===== config.mk =====
export PLATFORM = asap7
export DESIGN_NAME = microcode_sequencer_flat
export DESIGN_NICKNAME = d
export VERILOG_FILES = /design/src/rtl/microcode_sequencer_if.sv /design/src/rtl/microcode_sequencer.sv /design/src/flat_wrapper.sv
export SDC_FILE = /design/constraint.sdc
export NUM_CORES = 1
export LEC_CHECK = 0
export BUFFER_PORTS_ARGS = -buffer_cell BUFx2_ASAP7_75t_R
export CORE_AREA = 1 1 11 11.2
export CORNER = BC
export CTS_BUF_LIST = BUFx2_ASAP7_75t_R BUFx4_ASAP7_75t_R BUFx8_ASAP7_75t_R
export CTS_CLUSTER_DIAMETER = 30
export DETAILED_ROUTE_END_ITERATION = 7
export DIE_AREA = 0 0 12 12.2
export HOLD_SLACK_MARGIN = 3.0
export PLACE_DENSITY = 0.67
export SLEW_MARGIN = 20
export SYNTH_ARGS = -nofsm -noshare
export SYNTH_HDL_FRONTEND = slang
export SYNTH_SLANG_ARGS = --single-unit

===== constraint.sdc =====
# times in ps, capacitances in fF
create_clock -name clk -period 232 [get_ports clk]
set_input_delay 11.6 -clock clk [delete_from_list [all_inputs] [get_ports clk]]
set_output_delay 11.6 -clock clk [all_outputs]
set_load 1 [all_outputs]

===== src/rtl/microcode_sequencer_if.sv =====
// Microword/sequencer bus between the condition tester, decoder and the micro-PC sequencer.
// The master drives the microword fields. The slave is the sequencer and drives the address and status.
interface microcode_sequencer_if #(
  parameter int unsigned UPC_WIDTH   = 9,
  parameter int unsigned STACK_DEPTH = 4
);
  localparam int unsigned LVL_W = $clog2(STACK_DEPTH + 1);

  logic                 stall;
  logic                 condition;
  logic [2:0]           branch_op;
  logic [UPC_WIDTH-1:0] branch_target;
  logic [UPC_WIDTH-1:0] decode_addr;
  logic                 decode_valid;
  logic                 exception;
  logic [UPC_WIDTH-1:0] exception_addr;
  logic [UPC_WIDTH-1:0] next_upc;
  logic [UPC_WIDTH-1:0] micro_pc;
  logic [LVL_W-1:0]     stack_level;
  logic                 halted;
  logic                 stack_overflow;
  logic                 stack_underflow;

  modport master (
    output stall, condition, branch_op, branch_target, decode_addr, decode_valid,
           exception, exception_addr,
    input  next_upc, micro_pc, stack_level, halted, stack_overflow, stack_underflow
  );

  modport slave (
    input  stall, condition, branch_op, branch_target, decode_addr, decode_valid,
           exception, exception_addr,
    output next_upc, micro_pc, stack_level, halted, stack_overflow, stack_underflow
  );
endinterface


===== src/rtl/microcode_sequencer.sv =====
// MC68000 microprogram sequencer: micro-PC register, return stack, dispatch and exception entry.
// next_upc is combinational so it can address a synchronous microcode ROM directly.
module microcode_sequencer #(
  parameter int unsigned UPC_WIDTH   = 9,
  parameter int unsigned STACK_DEPTH = 4
) (
  input  logic                  clk,
  input  logic                  rst_n,
  microcode_sequencer_if.slave  bus
);
  localparam int unsigned LVL_W = $clog2(STACK_DEPTH + 1);
  localparam int unsigned IDX_W = (STACK_DEPTH > 1) ? $clog2(STACK_DEPTH) : 1;

  localparam logic [2:0] OP_NEXT     = 3'b000;
  localparam logic [2:0] OP_JUMP     = 3'b001;
  localparam logic [2:0] OP_BR_TRUE  = 3'b010;
  localparam logic [2:0] OP_BR_FALSE = 3'b011;
  localparam logic [2:0] OP_CALL     = 3'b100;
  localparam logic [2:0] OP_RETURN   = 3'b101;
  localparam logic [2:0] OP_DISPATCH = 3'b110;
  localparam logic [2:0] OP_HALT     = 3'b111;

  logic [UPC_WIDTH-1:0] upc_q, upc_d, upc_inc;
  logic [LVL_W-1:0]     level_q;
  logic                 halted_q, ovf_q, unf_q;
  logic [UPC_WIDTH-1:0] stack_mem [STACK_DEPTH];

  logic             push, pop, halt_set, ovf_set, unf_set;
  logic             stack_full, stack_empty;
  logic [IDX_W-1:0] wr_idx, rd_idx;

  assign upc_inc     = upc_q + UPC_WIDTH'(1);
  assign stack_full  = (level_q == LVL_W'(STACK_DEPTH));
  assign stack_empty = (level_q == '0);
  assign wr_idx      = IDX_W'(level_q);
  assign rd_idx      = IDX_W'(level_q - LVL_W'(1));

  // Exception outranks halt and stall; halt and stall both simply hold the micro-PC.
  always_comb begin
    upc_d    = upc_q;
    push     = 1'b0;
    pop      = 1'b0;
    halt_set = 1'b0;
    ovf_set  = 1'b0;
    unf_set  = 1'b0;
    if (bus.exception) begin
      upc_d = bus.exception_addr;
    end else if (!halted_q && !bus.stall) begin
      case (bus.branch_op)
        OP_NEXT:     upc_d = upc_inc;
        OP_JUMP:     upc_d = bus.branch_target;
        OP_BR_TRUE:  upc_d = bus.condition ? bus.branch_target : upc_inc;
        OP_BR_FALSE: upc_d = bus.condition ? upc_inc : bus.branch_target;
        OP_CALL: begin
          upc_d   = bus.branch_target;
          push    = !stack_full;
          ovf_set = stack_full;
        end
        OP_RETURN: begin
          upc_d   = stack_empty ? '0 : stack_mem[rd_idx];
          pop     = !stack_empty;
          unf_set = stack_empty;
        end
        OP_DISPATCH: upc_d = bus.decode_valid ? bus.decode_addr : upc_q;
        OP_HALT: begin
          upc_d    = upc_q;
          halt_set = 1'b1;
        end
        default:     upc_d = upc_q;
      endcase
    end
  end

  always_ff @(posedge clk or negedge rst_n) begin
    if (!rst_n) begin
      upc_q    <= '0;
      level_q  <= '0;
      halted_q <= 1'b0;
      ovf_q    <= 1'b0;
      unf_q    <= 1'b0;
    end else begin
      upc_q <= upc_d;
      if (bus.exception) begin
        level_q  <= '0;
        halted_q <= 1'b0;
      end else begin
        if (push) level_q <= level_q + LVL_W'(1);
        if (pop)  level_q <= level_q - LVL_W'(1);
        if (halt_set) halted_q <= 1'b1;
        if (ovf_set)  ovf_q    <= 1'b1;
        if (unf_set)  unf_q    <= 1'b1;
      end
    end
  end

  // Stack contents are don't-care after reset; only the level pointer is cleared.
  always_ff @(posedge clk) begin
    if (push) stack_mem[wr_idx] <= upc_inc;
  end

  assign bus.next_upc        = upc_d;
  assign bus.micro_pc        = upc_q;
  assign bus.stack_level     = level_q;
  assign bus.halted          = halted_q;
  assign bus.stack_overflow  = ovf_q;
  assign bus.stack_underflow = unf_q;
endmodule


===== src/flat_wrapper.sv =====
// flat-port wrapper written by rule: the top's interface ports become plain ports
module microcode_sequencer_flat 
#(
  parameter int unsigned UPC_WIDTH   = 9,
  parameter int unsigned STACK_DEPTH = 4
)
  (clk, rst_n, bus_stall, bus_condition, bus_branch_op, bus_branch_target, bus_decode_addr, bus_decode_valid, bus_exception, bus_exception_addr, bus_next_upc, bus_micro_pc, bus_stack_level, bus_halted, bus_stack_overflow, bus_stack_underflow);
  microcode_sequencer_if #(.UPC_WIDTH(UPC_WIDTH), .STACK_DEPTH(STACK_DEPTH)) bus_i ();
  input  logic clk;
  input  logic rst_n;
  input wire logic [$bits(bus_i.stall)-1:0] bus_stall;
  input wire logic [$bits(bus_i.condition)-1:0] bus_condition;
  input wire logic [$bits(bus_i.branch_op)-1:0] bus_branch_op;
  input wire logic [$bits(bus_i.branch_target)-1:0] bus_branch_target;
  input wire logic [$bits(bus_i.decode_addr)-1:0] bus_decode_addr;
  input wire logic [$bits(bus_i.decode_valid)-1:0] bus_decode_valid;
  input wire logic [$bits(bus_i.exception)-1:0] bus_exception;
  input wire logic [$bits(bus_i.exception_addr)-1:0] bus_exception_addr;
  output wire logic [$bits(bus_i.next_upc)-1:0] bus_next_upc;
  output wire logic [$bits(bus_i.micro_pc)-1:0] bus_micro_pc;
  output wire logic [$bits(bus_i.stack_level)-1:0] bus_stack_level;
  output wire logic [$bits(bus_i.halted)-1:0] bus_halted;
  output wire logic [$bits(bus_i.stack_overflow)-1:0] bus_stack_overflow;
  output wire logic [$bits(bus_i.stack_underflow)-1:0] bus_stack_underflow;
  assign bus_i.stall = bus_stall;
  assign bus_i.condition = bus_condition;
  assign bus_i.branch_op = bus_branch_op;
  assign bus_i.branch_target = bus_branch_target;
  assign bus_i.decode_addr = bus_decode_addr;
  assign bus_i.decode_valid = bus_decode_valid;
  assign bus_i.exception = bus_exception;
  assign bus_i.exception_addr = bus_exception_addr;
  assign bus_next_upc = bus_i.next_upc;
  assign bus_micro_pc = bus_i.micro_pc;
  assign bus_stack_level = bus_i.stack_level;
  assign bus_halted = bus_i.halted;
  assign bus_stack_overflow = bus_i.stack_overflow;
  assign bus_stack_underflow = bus_i.stack_underflow;
  microcode_sequencer #(.UPC_WIDTH(UPC_WIDTH), .STACK_DEPTH(STACK_DEPTH)) u_core (.clk(clk), .rst_n(rst_n), .bus(bus_i));
endmodule

===== asap7_excerpts/config.mk =====
# Excerpt of asap7/config.mk
# The design's config.mk overrides what is set with ?=.
export DONT_USE_CELLS          = *x1p*_ASAP7* *xp*_ASAP7*
export DONT_USE_CELLS          += SDF* ICG*
export MIN_ROUTING_LAYER       ?= M2
export MIN_CLK_ROUTING_LAYER   ?= M4
export MAX_ROUTING_LAYER       ?= M7

===== asap7_excerpts/tech.lef =====
# Excerpt of asap7/lef/asap7_tech_1x_201209.lef
LAYER M1
  TYPE ROUTING ;
  DIRECTION VERTICAL ;
  PITCH 0.036 ;
  WIDTH 0.018 ;
END M1
LAYER M2
  TYPE ROUTING ;
  DIRECTION HORIZONTAL ;
  WIDTH 0.018 ;
  PITCH 0.045 0.036 ;
END M2
LAYER M3
  TYPE ROUTING ;
  DIRECTION VERTICAL ;
  PITCH 0.036 ;
  WIDTH 0.018 ;
END M3
LAYER M4
  TYPE ROUTING ;
  DIRECTION HORIZONTAL ;
  PITCH 0.048 ;
  WIDTH 0.024 ;
END M4
LAYER M5
  TYPE ROUTING ;
  DIRECTION VERTICAL ;
  PITCH 0.048 ;
  WIDTH 0.024 ;
END M5
LAYER M6
  TYPE ROUTING ;
  DIRECTION HORIZONTAL ;
  PITCH 0.064 ;
  WIDTH 0.032 ;
END M6
LAYER M7
  TYPE ROUTING ;
  DIRECTION VERTICAL ;
  PITCH 0.064 ;
  WIDTH 0.032 ;
  TYPE ROUTING ;
  DIRECTION VERTICAL ;
END M7
# Excerpt of asap7/lef/asap7sc7p5t_28_R_1x_220121a.lef
SITE asap7sc7p5t
  CLASS CORE ;
  SIZE 0.054 BY 0.270 ;
END asap7sc7p5t

===== asap7_excerpts/setRC.tcl =====
# Excerpt of asap7/setRC.tcl
# kohm/um and fF/um, for estimates until the routed wires are extracted.
set_layer_rc -layer M2 -resistance 4.62311E-02 -capacitance 1.84542E-01
set_layer_rc -layer M3 -resistance 3.63251E-02 -capacitance 1.53955E-01
set_layer_rc -layer M4 -resistance 2.03083E-02 -capacitance 1.89434E-01
set_layer_rc -layer M5 -resistance 1.93005E-02 -capacitance 1.71593E-01
set_layer_rc -layer M6 -resistance 1.18619E-02 -capacitance 1.76146E-01
set_layer_rc -layer M7 -resistance 1.25311E-02 -capacitance 1.47030E-01
set_wire_rc -signal -resistance 3.23151E-02 -capacitance 1.73323E-01
set_wire_rc -clock -resistance 5.13971E-02 -capacitance 1.44549E-01

===== asap7_excerpts/cells.lib =====
/* Excerpt of the cell library that the flow read, with its values unchanged. Cells: for some kinds
   of gate, the type with the most instances after synthesis (run 1). Some cells of the worst setup
   path after synthesis (run 1) are included. Some of that path's arcs have their delay table, with
   only the index points near the path's slews and loads. Of an arc's conditions, only those that
   set its delay on the path are kept. Further tables are examples, with their first few index
   points only. All files have the units and conditions of the first. Other cells, attributes and
   tables are omitted. */
/* asap7/lib/NLDM/asap7sc7p5t_AO_RVT_FF_nldm_211120.lib.gz */
library (asap7sc7p5t_AO_RVT_FF_nldm_211120) {
  delay_model : table_lookup;
  capacitive_load_unit (1,ff);
  leakage_power_unit : "1pW";
  time_unit : "1ps";
  voltage_unit : "1V";
  nom_temperature : 0;
  nom_voltage : 0.77;
  operating_conditions (PVT_0P77V_0C) {
    process : 1;
    temperature : 0;
    voltage : 0.77;
  }
  lu_table_template (delay_template_7x7_x1) {
    variable_1 : input_net_transition;
    variable_2 : total_output_net_capacitance;
  }
  cell (AO21x1_ASAP7_75t_R) {
    area : 0.08748;
    leakage_power () {
      value : 82.0151;
    }
    pin (Y) {
      direction : output;
      function : "(A1 * A2) + (B)";
    }
    pin (A1) {
      direction : input;
      capacitance : 0.620008;
      rise_capacitance : 0.620008;
      fall_capacitance : 0.611597;
    }
    pin (A2) {
      direction : input;
      capacitance : 0.634173;
      rise_capacitance : 0.634173;
      fall_capacitance : 0.634001;
    }
    pin (B) {
      direction : input;
      capacitance : 0.634463;
      rise_capacitance : 0.626818;
      fall_capacitance : 0.634463;
    }
  }
  cell (AO221x1_ASAP7_75t_R) {
    area : 0.1458;
    pin (Y) {
      direction : output;
      function : "(A1 * A2) + (B1 * B2) + (C)";
      timing () {
        related_pin : "B1";
        timing_sense : positive_unate;
        timing_type : combinational;
        when : "(A1 * !A2 * B2 * !C)";
        cell_fall (delay_template_7x7_x1) {
          index_1 ("10, 20");
          index_2 ("0.72, 1.44");
          values ( \
            "20.1739, 22.728", \
            "22.983, 25.516" \
          );
        }
      }
    }
    pin (A1) {
      direction : input;
      capacitance : 0.524398;
      rise_capacitance : 0.51688;
      fall_capacitance : 0.524398;
    }
    pin (A2) {
      direction : input;
      capacitance : 0.490212;
      rise_capacitance : 0.487368;
      fall_capacitance : 0.490212;
    }
    pin (B1) {
      direction : input;
      capacitance : 0.570435;
      rise_capacitance : 0.570421;
      fall_capacitance : 0.570435;
    }
    pin (B2) {
      direction : input;
      capacitance : 0.537586;
      rise_capacitance : 0.537586;
      fall_capacitance : 0.532511;
    }
    pin (C) {
      direction : input;
      capacitance : 0.534412;
      rise_capacitance : 0.526688;
      fall_capacitance : 0.534412;
    }
  }
}
/* asap7/lib/NLDM/asap7sc7p5t_OA_RVT_FF_nldm_211120.lib.gz */
library (asap7sc7p5t_OA_RVT_FF_nldm_211120) {
  cell (OA21x2_ASAP7_75t_R) {
    area : 0.10206;
    leakage_power () {
      value : 118.393;
    }
    pin (Y) {
      direction : output;
      function : "(A1 * B) + (A2 * B)";
    }
    pin (A1) {
      direction : input;
      capacitance : 0.618357;
      rise_capacitance : 0.61012;
      fall_capacitance : 0.618357;
    }
    pin (A2) {
      direction : input;
      capacitance : 0.64849;
      rise_capacitance : 0.64849;
      fall_capacitance : 0.648421;
    }
    pin (B) {
      direction : input;
      capacitance : 0.636321;
      rise_capacitance : 0.636321;
      fall_capacitance : 0.629252;
    }
  }
}
/* asap7/lib/NLDM/asap7sc7p5t_SIMPLE_RVT_FF_nldm_211120.lib.gz */
library (asap7sc7p5t_SIMPLE_RVT_FF_nldm_250407) {
  lu_table_template (delay_template_7x7) {
    variable_1 : input_net_transition;
    variable_2 : total_output_net_capacitance;
  }
  power_lut_template (power_template_7x7) {
    variable_1 : input_transition_time;
    variable_2 : total_output_net_capacitance;
  }
  cell (AND2x4_ASAP7_75t_R) {
    area : 0.1458;
    pin (Y) {
      direction : output;
      function : "(A * B)";
      timing () {
        related_pin : "A";
        timing_sense : positive_unate;
        timing_type : combinational;
        cell_fall (delay_template_7x7) {
          index_1 ("10, 20");
          index_2 ("2.88, 5.76");
          values ( \
            "15.9704, 18.202", \
            "19.2737, 21.5035" \
          );
        }
      }
    }
    pin (A) {
      direction : input;
      capacitance : 1.12829;
      rise_capacitance : 1.12829;
      fall_capacitance : 1.10568;
    }
    pin (B) {
      direction : input;
      capacitance : 1.0873;
      rise_capacitance : 1.08537;
      fall_capacitance : 1.0873;
    }
  }
  cell (NAND2x1_ASAP7_75t_R) {
    area : 0.08748;
    cell_leakage_power : 73.0228;
    leakage_power () {
      value : 73.0228;
    }
    pin (Y) {
      direction : output;
      function : "(!A) + (!B)";
      internal_power () {
        related_pin : "B";
        rise_power (power_template_7x7) {
          index_1 ("5, 10");
          index_2 ("0.72, 1.44");
          values ( \
            "0.258992, 0.283162", \
            "0.236216, 0.257186" \
          );
        }
      }
    }
    pin (A) {
      direction : input;
      capacitance : 1.07898;
      rise_capacitance : 1.07898;
      fall_capacitance : 1.04531;
    }
    pin (B) {
      direction : input;
      capacitance : 1.08055;
      rise_capacitance : 1.07894;
      fall_capacitance : 1.08055;
    }
  }
  cell (OR3x1_ASAP7_75t_R) {
    area : 0.08748;
    pin (Y) {
      direction : output;
      function : "(A) + (B) + (C)";
      timing () {
        related_pin : "C";
        timing_sense : positive_unate;
        timing_type : combinational;
        cell_fall (delay_template_7x7) {
          index_1 ("10, 20, 40");
          index_2 ("1.44, 2.88, 5.76, 11.52");
          values ( \
            "23.1986, 27.4568, 34.8433, 48.5186", \
            "24.8895, 29.1497, 36.5426, 50.231", \
            "27.5249, 31.9081, 39.4055, 53.1461" \
          );
        }
      }
    }
    pin (A) {
      direction : input;
      capacitance : 0.653695;
      rise_capacitance : 0.653695;
      fall_capacitance : 0.652467;
    }
    pin (B) {
      direction : input;
      capacitance : 0.613187;
      rise_capacitance : 0.60146;
      fall_capacitance : 0.613187;
    }
    pin (C) {
      direction : input;
      capacitance : 0.646268;
      rise_capacitance : 0.633163;
      fall_capacitance : 0.646268;
    }
  }
  cell (OR4x1_ASAP7_75t_R) {
    area : 0.10206;
    pin (Y) {
      direction : output;
      function : "(A) + (B) + (C) + (D)";
      timing () {
        related_pin : "D";
        timing_sense : positive_unate;
        timing_type : combinational;
        cell_fall (delay_template_7x7) {
          index_1 ("20, 40");
          index_2 ("1.44, 2.88");
          values ( \
            "30.6621, 35.3639", \
            "33.0999, 37.8695" \
          );
        }
      }
    }
    pin (A) {
      direction : input;
      capacitance : 0.65693;
      rise_capacitance : 0.65693;
      fall_capacitance : 0.65538;
    }
    pin (B) {
      direction : input;
      capacitance : 0.613645;
      rise_capacitance : 0.602144;
      fall_capacitance : 0.613645;
    }
    pin (C) {
      direction : input;
      capacitance : 0.612334;
      rise_capacitance : 0.599666;
      fall_capacitance : 0.612334;
    }
    pin (D) {
      direction : input;
      capacitance : 0.630443;
      rise_capacitance : 0.61667;
      fall_capacitance : 0.630443;
    }
  }
  cell (XNOR2x1_ASAP7_75t_R) {
    area : 0.17496;
    pin (Y) {
      direction : output;
      function : "(A * B) + (!A * !B)";
      timing () {
        related_pin : "B";
        timing_sense : positive_unate;
        timing_type : combinational;
        when : "A";
        cell_fall (delay_template_7x7) {
          index_1 ("5, 10, 20");
          index_2 ("1.44, 2.88, 5.76, 11.52");
          values ( \
            "14.541, 17.7088, 23.6464, 35.2547", \
            "16.2106, 19.374, 25.3237, 36.9455", \
            "19.1772, 22.3421, 28.3124, 39.9252" \
          );
        }
      }
    }
    pin (A) {
      direction : input;
      capacitance : 1.68122;
      rise_capacitance : 1.63658;
      fall_capacitance : 1.68122;
    }
    pin (B) {
      direction : input;
      capacitance : 1.69924;
      rise_capacitance : 1.68495;
      fall_capacitance : 1.69924;
    }
  }
}
/* asap7/lib/NLDM/asap7sc7p5t_SEQ_RVT_FF_nldm_220123.lib */
library (asap7sc7p5t_SEQ_RVT_FF_nldm_220123) {
  lu_table_template (delay_template_7x7) {
    variable_1 : input_net_transition;
    variable_2 : total_output_net_capacitance;
  }
  power_lut_template (passive_power_template_7x1) {
    variable_1 : input_transition_time;
  }
  cell (DFFASRHQNx1_ASAP7_75t_R) {
    area : 0.37908;
    pin (QN) {
      direction : output;
      function : "IQN";
      timing () {
        related_pin : "CLK";
        timing_sense : non_unate;
        timing_type : rising_edge;
        cell_fall (delay_template_7x7) {
          index_1 ("5, 10, 20");
          index_2 ("1.44, 2.88, 5.76");
          values ( \
            "40.4407, 46.7566, 56.3899", \
            "41.9779, 48.2945, 57.9249", \
            "44.7739, 51.0991, 60.73" \
          );
        }
      }
    }
    pin (CLK) {
      direction : input;
      capacitance : 0.503152;
      rise_capacitance : 0.503152;
      fall_capacitance : 0.502958;
    }
    pin (D) {
      direction : input;
      capacitance : 0.623429;
      rise_capacitance : 0.623429;
      fall_capacitance : 0.620511;
    }
    pin (RESETN) {
      direction : input;
      capacitance : 0.802909;
      rise_capacitance : 0.802909;
      fall_capacitance : 0.800303;
    }
    pin (SETN) {
      direction : input;
      capacitance : 1.16446;
      rise_capacitance : 1.16211;
      fall_capacitance : 1.16446;
    }
    ff (IQN,IQNN) {
      clear : "!SETN";
      clocked_on : "CLK";
      next_state : "!D";
      preset : "!RESETN";
    }
  }
  cell (DFFHQNx1_ASAP7_75t_R) {
    area : 0.2916;
    leakage_power () {
      value : 150.698;
    }
    pin (QN) {
      direction : output;
      function : "IQN";
    }
    pin (CLK) {
      direction : input;
      capacitance : 0.52201;
      rise_capacitance : 0.517449;
      fall_capacitance : 0.52201;
      internal_power () {
        when : "(!D * !QN)";
        fall_power (passive_power_template_7x1) {
          index_1 ("5, 10, 20");
          values ( \
            "0.729938, 0.724046, 0.718802" \
          );
        }
      }
    }
    pin (D) {
      direction : input;
      capacitance : 0.62135;
      rise_capacitance : 0.62135;
      fall_capacitance : 0.619256;
    }
    ff (IQN,IQNN) {
      clocked_on : "CLK";
      next_state : "!D";
    }
  }
}

== After elaboration in Yosys (flattened, before gate mapping) ==
Memories as Yosys holds them, arrays and structs flattened.
Cells that the tools add are included.
Operators by class
  $add $sub $neg: 3
  multiply operators: 0
  divide/modulo/power cells: 0
  $lt $le $gt $ge: 0
  equality and inequality tests: 8
  shift-type cells: 0
  mux-type cells: 29
  bitwise gates (word level): 1
  reduce and logical (&&, ||, !) cells: 12
Operators with widths (number)
  $pmux W9 S7: 1
  $mux W9: 6
  $mux W1: 19
  $eq A3 B3 Y1 const B: 5
  $add A9 B1 Y9 const B: 1
  $mux W3: 3
  $eq A3 B2 Y1 const B: 2
  $logic_not A3 Y1: 2
  $logic_not A1 Y1: 4
  $reduce_and A2 Y1: 2
  $add A3 B1 Y3 const B: 1
  $eq A3 B1 Y1 const B: 1
  $reduce_bool A3 Y1: 1
  $sub A3 B1 Y3 const B: 1
  $reduce_bool A2 Y1: 1
  $reduce_or A2 Y1: 1
  $logic_and A1 B1 Y1: 1
  $not A1 Y1: 1
Word-level totals
  flip-flop bits (word level): 15
  bits in latches: 0
  bits in writable memories: 36
  memory bits (read-only): 0
  input port bits: 36
  output and inout port bits: 24
  logic and storage cells: 59
  memories: 1
Memories
  u_core.stack_mem: words 4, bits a word 9, rd ports 1, clocked after Yosys merged registers in 0, write ports 1, RTL line microcode_sequencer.sv:26  | logic [UPC_WIDTH-1:0] stack_mem [STACK_DEPTH];

== Depth between registers and ports, before layout ==
Gate-level depths: netlist (run 1).
  word-level depth: 8
  depth in mapped cells: 9
  gate-level depth less buffers: 6

== Worst setup path after synthesis (run 1) ==
OpenSTA, ideal clock, no wires.
  path type: register to output
  start point: register u_core.upc_q[1] (netlist: u_core.bus.micro_pc[1])
  end point: output bus_next_upc[8]
  data arrival time: 207.0 ps
  required time: 220.4 ps
  path slack: 13.4 ps
  stages on the path, launching flop included: 7
  buffers on the path: 0
  cells stage by stage: DFFASRHQNx1 OR4x1 OR3x1 OR3x1 XNOR2x1 AO221x1 AND2x4
On the way
  cells in the longest elaborated chain, start to end: 5
  elaborated cells on any way between the ends: 6
  classes of those cells: add/sub (1); mux (5)
RTL lines
  start: declaration: RTL line microcode_sequencer.sv:23  | logic [UPC_WIDTH-1:0] upc_q, upc_d, upc_inc;
  start signal: assignment: RTL line microcode_sequencer.sv:82  | upc_q <= upc_d;
  $add A9 B1 Y9 *: RTL line microcode_sequencer.sv:32  | assign upc_inc = upc_q + UPC_WIDTH'(1);
  $mux W9, on equally long branches: RTL line microcode_sequencer.sv:52, microcode_sequencer.sv:53
  $pmux W9 S7 *: RTL line microcode_sequencer.sv:49  | case (bus.branch_op)
  $mux W9 *: RTL line microcode_sequencer.sv:48  | end else if (!halted_q && !bus.stall) begin
  $mux W9 *: RTL line microcode_sequencer.sv:46  | if (bus.exception) begin
  end: declaration: RTL line flat_wrapper.sv:19  | output wire logic [$bits(bus_i.next_upc)-1:0] bus_next_upc;
Mark *: on every way between the ends. The rest lies on a longest branch, timed or not.

== Worst setup path in the final report (run 1) ==
  start point: register u_core.level_q[0] (netlist: u_core.bus.stack_level[0])
  end point: output bus_next_upc[7]
On the way
  cells in the longest elaborated chain, start to end: 6
  elaborated cells on any way between the ends: 7
  classes of those cells: add/sub (1); mux (4); reduce/logical (1); memory (1)
RTL lines
  start: declaration: RTL line microcode_sequencer.sv:24  | logic [LVL_W-1:0] level_q;
  start signal: assignment: RTL line microcode_sequencer.sv:87  | if (push) level_q <= level_q + LVL_W'(1);
  start signal: assignment: RTL line microcode_sequencer.sv:88  | if (pop) level_q <= level_q - LVL_W'(1);
  $sub A3 B1 Y3: RTL line microcode_sequencer.sv:36  | assign rd_idx = IDX_W'(level_q - LVL_W'(1));
  $mem_v2 Z4 W9
  $mux W9 *: RTL line microcode_sequencer.sv:60  | upc_d = stack_empty ? '0 : stack_mem[rd_idx];
  $pmux W9 S7 *: RTL line microcode_sequencer.sv:49
  $mux W9 *: RTL line microcode_sequencer.sv:48
  $mux W9 *: RTL line microcode_sequencer.sv:46
Marks and branches as above.

== The excerpt's cells in the synthesized netlist (run 1) ==
Instances and area
  NAND2x1: number 42, total area 3.674 um^2
  DFFHQNx1: number 36, total area 10.498 um^2
  AO21x1: number 36, total area 3.149 um^2
  OA21x2: number 34, total area 3.470 um^2
  AO221x1: number 16, total area 2.333 um^2
  DFFASRHQNx1: number 15, total area 5.686 um^2
  OR3x1: number 9, total area 0.787 um^2
  AND2x4: number 2, total area 0.292 um^2
  XNOR2x1: number 1, total area 0.175 um^2
  OR4x1: number 1, total area 0.102 um^2
  types not in the excerpt (22): number 149, total area 13.530 um^2
  all cells: number 341, total area 43.696 um^2

== Cell delays on the worst setup path before layout (run 1) ==
OpenSTA, ideal clock, no wires.
Launch
  path type: register to output
  clock arrival at the launching flip-flop: 0.0 ps
Arc by arc
  DFFASRHQNx1: timing arc CLK->QN, transitions rise->fall, input slew 0.0 ps, load 4.28 fF, arc delay 49.9 ps, arrival at the output 49.9 ps
  OR4x1: timing arc D->Y, transitions fall->fall, input slew 33.4 ps, load 2.64 fF, arc delay 36.3 ps, arrival at the output 86.2 ps
  OR3x1: timing arc C->Y, transitions fall->fall, input slew 19.9 ps, load 3.20 fF, arc delay 29.9 ps, arrival at the output 116.1 ps
  OR3x1: timing arc C->Y, transitions fall->fall, input slew 20.9 ps, load 2.79 fF, arc delay 29.0 ps, arrival at the output 145.1 ps
  XNOR2x1: timing arc B->Y, transitions fall->fall, input slew 18.9 ps, load 3.03 fF, arc delay 22.3 ps, arrival at the output 167.4 ps
  AO221x1: timing arc B1->Y, transitions fall->fall, input slew 19.6 ps, load 1.11 fF, arc delay 24.2 ps, arrival at the output 191.6 ps
  AND2x4: timing arc A->Y, transitions fall->fall, input slew 11.1 ps, load 1.62 fF, arc delay 15.3 ps, arrival at the output 207.0 ps
At the end point
  data arrival time: 207.0 ps
  required time: 220.4 ps
  path slack: 13.4 ps

==> results of run 1 <==
-- cells in the mapped netlist --
master / instances
AND2x2: 13
AND2x4: 2
AND3x1: 10
AND3x4: 1
AND4x1: 3
AO21x1: 36
AO221x1: 16
AO22x1: 7
AO22x2: 1
AOI21x1: 12
BUFx2: 10
BUFx3: 13
BUFx6f: 1
DFFASRHQNx1: 15
DFFHQNx1: 36
INVx1: 34
INVx2: 1
NAND2x1: 42
NAND3x1: 1
NOR2x1: 8
NOR3x1: 1
OA211x2: 12
OA21x2: 34
OAI21x1: 7
OAI22x1: 1
OR2x2: 5
OR3x1: 9
OR4x1: 1
TIEHIx1: 1
XNOR2x1: 1
XNOR2x2: 5
XOR2x2: 2
-- layer usage --
| metal | vias to the layer above | part of all wire | track usage |
|---|---|---|---|
| M1 | 1402 | - | - |
| M6 | 0 | 0 | 0 |
| M2 | 1933 | 0.38 | 0.1884 |
| M4 | 41 | 0.090 | 0.02085 |
| M7 | - | 0 | 0 |
| M3 | 204 | 0.50 | 0.1772 |
| M5 | 0 | 0.031 | 0.01658 |
-- registers in the layout, summed over array words and instances, names as in the netlist --
name and cells:
u_core.bus.halted 1, u_core.bus.micro_pc 9, u_core.stack_mem 36, u_core.bus.stack_overflow 1, u_core.bus.stack_underflow 1, u_core.bus.stack_level 3
-- final cells by class --
cell class / count / area [um^2] / area share
inverters: 35 / 1.560 / 0.02800
clock inverters: 2 / 0.1458 / 0.002616
multi-input cells: 230 / 24.06 / 0.4317
well taps: 74 / 2.158 / 0.03872
repair buffers: 127 / 10.53 / 0.1889
tie cells: 15 / 0.6561 / 0.01177
clock buffers: 6 / 0.4374 / 0.007849
flip-flops and latches: 51 / 16.18 / 0.2904
-- stage by stage --
stage          hold slack [ps]  instance area (um^2)  setup TNS [ps]  setup WS [ps]  power (mW)
2_1_floorplan           -5.304                 44.31               0          13.41      0.5273
3_3_place_gp             19.31                 50.86               0          10.79      0.5789
3_5_place_dp             18.52                 50.86               0          10.18      0.5800
4_1_cts                  3.130                 55.39          -278.3         -35.09      0.7444
5_1_grt                  3.011                 55.72          -368.7         -44.47      0.7681
6_report                 4.861                 55.72          -295.0         -36.67      0.7458
-- repair_timing --
item,CTS,global route
setup buffers,13,1
pin swaps,10,2
endpoints found under the setup margin,9,9
hold buffers,27,3
endpoints found under the hold margin,26,6
resized for setup,22,1
cloned,2,0
-- where the power goes --
part           total (mW)  internal [mW]  switching (mW)
clock               0.152         0.0402           0.111
combinational       0.224          0.126          0.0979
sequential          0.370          0.348          0.0217
-- path summary, 6_finish.rpt --
check / start / to / slack, ps
min reg2reg: u_core.stack_mem[0][1] / u_core.stack_mem[0][1] / 46
min: bus_branch_target[3] / u_core.bus.micro_pc[3] / 5
max: u_core.bus.stack_level[0] / bus_next_upc[7] / -37
min in group asynchronous: rst_n / u_core.bus.micro_pc[1] / 13
max reg2reg: u_core.bus.micro_pc[0] / u_core.bus.micro_pc[6] / 6
max in group asynchronous: rst_n / u_core.bus.stack_level[1] / 199
-- cell families after synthesis --
logic type / after synthesis / synth area share
AOI/OAI and AO/OA: 126 / 0.3153
DFF: 51 / 0.3704
buffers and inverters: 59 / 0.08141
other: 1 / 0.001001
and+or+nand+nor: 96 / 0.2022
xor gates and xnor gates: 8 / 0.02970
-- worst max-delay path, stage by stage, from the launching register on --
cell,delay [ps]
DFFASRHQNx1,48
BUFx3,19
BUFx6f,15
BUFx6f,13
OA211x2,21
AO21x1,17
AO221x1,22
AO221x1,23
AO22x2,21
BUFx3,13
==> impl_results.md, run 1 <==
- Status: complete, but fails checks
- Failing checks: setup timing
- Clock sinks: 51
- Clock Tree Buf Depth: 2
- Initial DRT Pass Iterations: 5
- Top cells by area, synth: DFFHQNx1 24%, DFFASRHQNx1 13%, NAND2x1 8.4%, OA21x2 7.9%, AO21x1 7.2%
- Final std cells w/o fill: 540
- Root Driver: BUFx2
- WL M2: 383 um
- Final WL: 1019 um
- Worst-margin pin slew: 100.8 ps
- Fin nets: 501
- Worst EP arrival: 257 ps
- Max-capacitance violation count: 0
- Die height: 12.20 um
- Netlist cell types: 32
- Vias: 3580
- CP startpoint kind: flop
- Hold depth: 4
- Final Util: 0.5614
- First-pass GRT wire length: 1602 um
- Share of cells above drive strength 1: 0.4592
- Crit Path Category: reg -> out
- Final Max Tran Viols: 0
- Area share of the largest cell type after synthesis: 0.2402
- Global route overflow: 0
- Antenna Nets Post-Route: 0
- DRT iter0 DRCs: 67
- I/O Pins: 60
- Min cycle time layout: 268.7 ps
- CTS tree: built
- Syn Area/Cell: 0.1281 um^2
- YS warnings: 1
- Floorplan row count: 37
- # diodes: 0
- Hold crit path type: in -> reg
- Final worst slack: -36.67 ps
- Fill count: 509
- CORE AREA: 99.26 um^2
- Max transition margin: 0.6849
- Final Hold Violating Endpoints: 0
- CP endpoint kind: output port
- # DRC: 0
- H-tree depth: 2
- Most frequent cells in the layout: 92 x BUFx2, 42 x NAND2x1, 36 x AO21x1, 36 x DFFHQNx1, 34 x OA21x2
- Die area: 146.4 um^2
- Peak supply drop: 4629 uV
- Largest net degree at the start of global routing: 22
- RSZ-0062 raised after global routing: yes
- Routed length on M4: 92 um
- Worst endpoint required time: 220 ps
- Leakage power: 36.37 nW
- Area leader, netlist: DFFHQNx1
- Routed M3 length: 510 um
- Reg2reg path depth: 8
- Cell count after synthesis: 341
- Mapped cell area: 43.70 um^2
- Most common cell after layout, fill and taps aside: BUFx2
- Drt wl/cell: 1.887 um
- Clock-pin slew on the worst setup and hold paths: 34 ps
- DR vias/cell: 6.630
- Maximum clock frequency: 3722 MHz
- HPWL Detailed: 710.2 um
- FF+latch count, synth: 51
- Total GRT Usage: 0.08329
- Area growth syn-to-layout: 27.53%
- Sequential share of the synthesized area: 0.3704
- CTS Buf Count: 5
- Dpl cells: 486
- Buffers on Ports: 59
- PD cells: 13380 nW/um^2
- Skew-Pair Late Insertion Delay: 43 ps
- Critical Path Fanout Max: 5
- Placer Congestion: 0.5314
- Period utilization: 1.158
- Final Skew: 4.643 ps
- Starting Density: 0.4402
- Final setup fails: 9
- Die extent in x: 12 um
- Vias in the first global route: 3433
Note: power is estimated with default switching activity, not from simulation.
==> inputs of run 2 (changes only) <==
==> constraint.sdc (replaced) <==
# times in ps, capacitances in fF
create_clock -name clk -period 260 [get_ports clk]
set_input_delay 13 -clock clk [delete_from_list [all_inputs] [get_ports clk]]
set_output_delay 13 -clock clk [all_outputs]
set_load 1 [all_outputs]
==> run 2 against run 1 <==
  * Die area stayed put
  * The flow still finishes with violations (setup timing)
  * Routed wire length increased by 5.2%
  * Via count is 1.8% higher
  * Utilization about the same
  * Worst setup slack better by 29 ps
==> impl_results.md, run 2 (synthesis results as in run 1) <==
- Comb pwr share: 0.307 (+0.006)
- Vias: 3645 (+1.8%)
- # DRC: 0 (unchanged)
- Status: complete, but fails checks
- Dpl cells: 479 (-1.4%)
- Period utilization: 1.028
- Worst EP arrival: 254 ps (-3 ps)
- Max FFs per register: 36 (unchanged)
- Switching share of total power: 0.3118 (+0.002037)
- Maximum clock frequency: 3740 MHz
- Floorplan row count: 37 (unchanged)
- Fin nets: 498 (-0.60%)
- Hold crit path type: in -> reg
- Max transition margin: 0.6444 (-0.04048)
- Die area: 146.4 um^2 (unchanged)
- Share of cells above drive strength 1: 0.4687 (+0.009455)
- Final WL: 1072 um (+5.2%)
- Antenna Nets Post-Route: 0 (unchanged)
- Worst-path cell chain: BUFx3 > BUFx6f > OA211x2 > OA21x2 > AO221x1 > AO21x1 > AO22x1 > BUFx2
- Root Driver: BUFx2
- Placer Congestion: 0.5192 (-2.3%)
- Internal Power: 463.0 uW (-10%)
- P_sw: 209.8 uW (-9.2%)
- CTS Buf Count: 5 (unchanged)
- Initial DRT Pass Iterations: 4 (-1)
- Global route overflow: 0 (unchanged)
- Biggest register: u_core.stack_mem
- Worst hold margin: 4.856 ps (-0.005320 ps)
- Max-capacitance violation count: 0 (unchanged)
- RSZ-0062 raised after global routing: yes
- CP startpoint kind: flop
- Crit Path Category: reg -> out
- Most common cell after layout, fill and taps aside: BUFx2
- # diodes: 0 (unchanged)
- Total GRT Usage: 0.08864 (+0.005346)
- Final setup fails: 8 (-1)
- Clock-pin slew on the worst setup and hold paths: 35 ps (about the same)
- Buffers on Ports: 59 (unchanged)
- H-tree depth: 2 (unchanged)
- Final Hold Violating Endpoints: 0 (unchanged)
- Critical Path Max Stage Delay: 53 ps (+5 ps)
- Flop pwr share: 0.490 (-0.006)
- Pre-CTS WS: 21.52 ps (+11.34 ps)
- Failing checks: setup timing
- DR vias/cell: 6.788 (+2.4%)
- HPWL Detailed: 720.9 um (+1.5%)
- CTS tree: built
- Final std cells w/o fill: 537 (-0.56%)
- PD cells: 12080 nW/um^2 (-9.7%)
- Final Util: 0.5610 (about the same)
- Starting Density: 0.4402 (unchanged)
- Final Skew: 4.005 ps (-0.6383 ps)
- Critical Path Fanout Max: 9 (+4)
- Clock Tree Buf Depth: 2 (unchanged)
- I/O Pins: 60 (unchanged)
- Skew-Pair Late Insertion Delay: 44 ps (about the same)
- Most frequent cells in the layout: 87 x BUFx2, 42 x NAND2x1, 36 x AO21x1, 36 x DFFHQNx1, 35 x BUFx3
- Die extent in x: 12 um (unchanged)
- Leakage power: 35.76 nW (-1.7%)
- Clock sinks: 51 (unchanged)
- Pwr Total: 672.8 uW (-9.8%)
- Largest net degree at the start of global routing: 22 (unchanged)
- Vias in the first global route: 3522 (+2.6%)
- Final Max Tran Viols: 0 (unchanged)
- Worst endpoint required time: 247 ps (+27 ps)
- Die height: 12.20 um (unchanged)
- DRT iter0 DRCs: 61 (-9.0%)
- Peak supply drop: 4753 uV (+2.7%)
- Worst-margin pin slew: 113.8 ps (+12.95 ps)
- Area growth syn-to-layout: 27.43% (about the same)
- CORE AREA: 99.26 um^2 (unchanged)
- CP endpoint kind: output port
- Clock power frac: 0.202 (about the same)
- Final worst slack: -7.386 ps (+29.28 ps)
- Crit-path slowest cell: DFFASRHQNx1
- Min cycle time layout: 267.4 ps
- Drt wl/cell: 1.996 um (+5.8%)
- First-pass GRT wire length: 1681 um (+4.9%)
run 2: cell types whose count changed in the layout (fill, tap and decap cells not counted), moves of 3 or more:
cell	before	now
BUFx3	30	35
INVx3	2	5
AO22x2	2	6
AO22x1	6	2
BUFx6f	9	5
BUFx2	92	87
run 2: area by class of cell:
class	count	area (um^2)
Tap cell	74	2.158
Clock buffer	6	0.4374
Fill cell	523	43.58
Sequential cell	51	16.18
Multi-Input combinational cell	231	24.48
Clock inverter	2	0.1458
Timing Repair inverter	1	0.04374
Tie cell	15	0.6561
Inverter	35	1.618
Timing Repair Buffer	122	9.958
run 2: worst max-delay path: cells and delay by family, from the launching register on:
family                 cells  cell delay, ps
flip-flops                 1              53
AO/OA/AOI/OAI              5             104
buffers and inverters      3              51
run 2: worst paths after layout:
path / startpoint / to / slack, ps / cells past startpoint
setup / recovery: u_core.bus.stack_level[1] / bus_next_upc[3] / -7 / 8
hold / removal: bus_branch_op[2] / u_core.bus.halted / 5 / 4
setup reg to reg: u_core.bus.stack_level[0] / u_core.bus.micro_pc[1] / 40 / 10
hold reg to reg: u_core.stack_mem[0][4] / u_core.stack_mem[0][4] / 46 / 2
max in group asynchronous: rst_n / u_core.bus.micro_pc[2] / 236 / 4
min in group asynchronous: rst_n / u_core.bus.stack_underflow / 6 / 4
run 2: routing by layer:
metal	up-vias	global-route usage	wire (um)
M1	1397	-	-
M5	0	0.01827	36
M4	43	0.02539	100
M7	-	0	0
M6	0	0	0
M3	206	0.1845	522
M2	1999	0.2021	413
run 2: power by group through the flow:
stage          Clock [mW]  Sequential (mW)  Combinational, mW
5_1_grt             0.145            0.332              0.216
3_5_place_dp            0            0.341              0.174
2_1_floorplan           0            0.340              0.130
6_report            0.136            0.330              0.207
4_1_cts             0.136            0.330              0.200
3_3_place_gp            0            0.341              0.174
run 2: what timing repair did:
item                                    CTS  global route
hold buffers                             25             3
hold endpoints to repair                 27             3
pin swaps                                12             2
endpoints found under the setup margin    9             9
cloned                                    5             0
setup buffers                            13             4
gates resized for setup                  29             2
run 2: through the flow:
| step | instance area (um^2) | TNS, ps |
|---|---|---|
| detailed placement | 50.13 | 0 |
| finish | 55.68 | -40.51 |
| floorplan | 44.31 | 0 |
| global placement | 50.13 | 0 |
| global route | 55.68 | -97.67 |
| CTS | 55.04 | -26.92 |
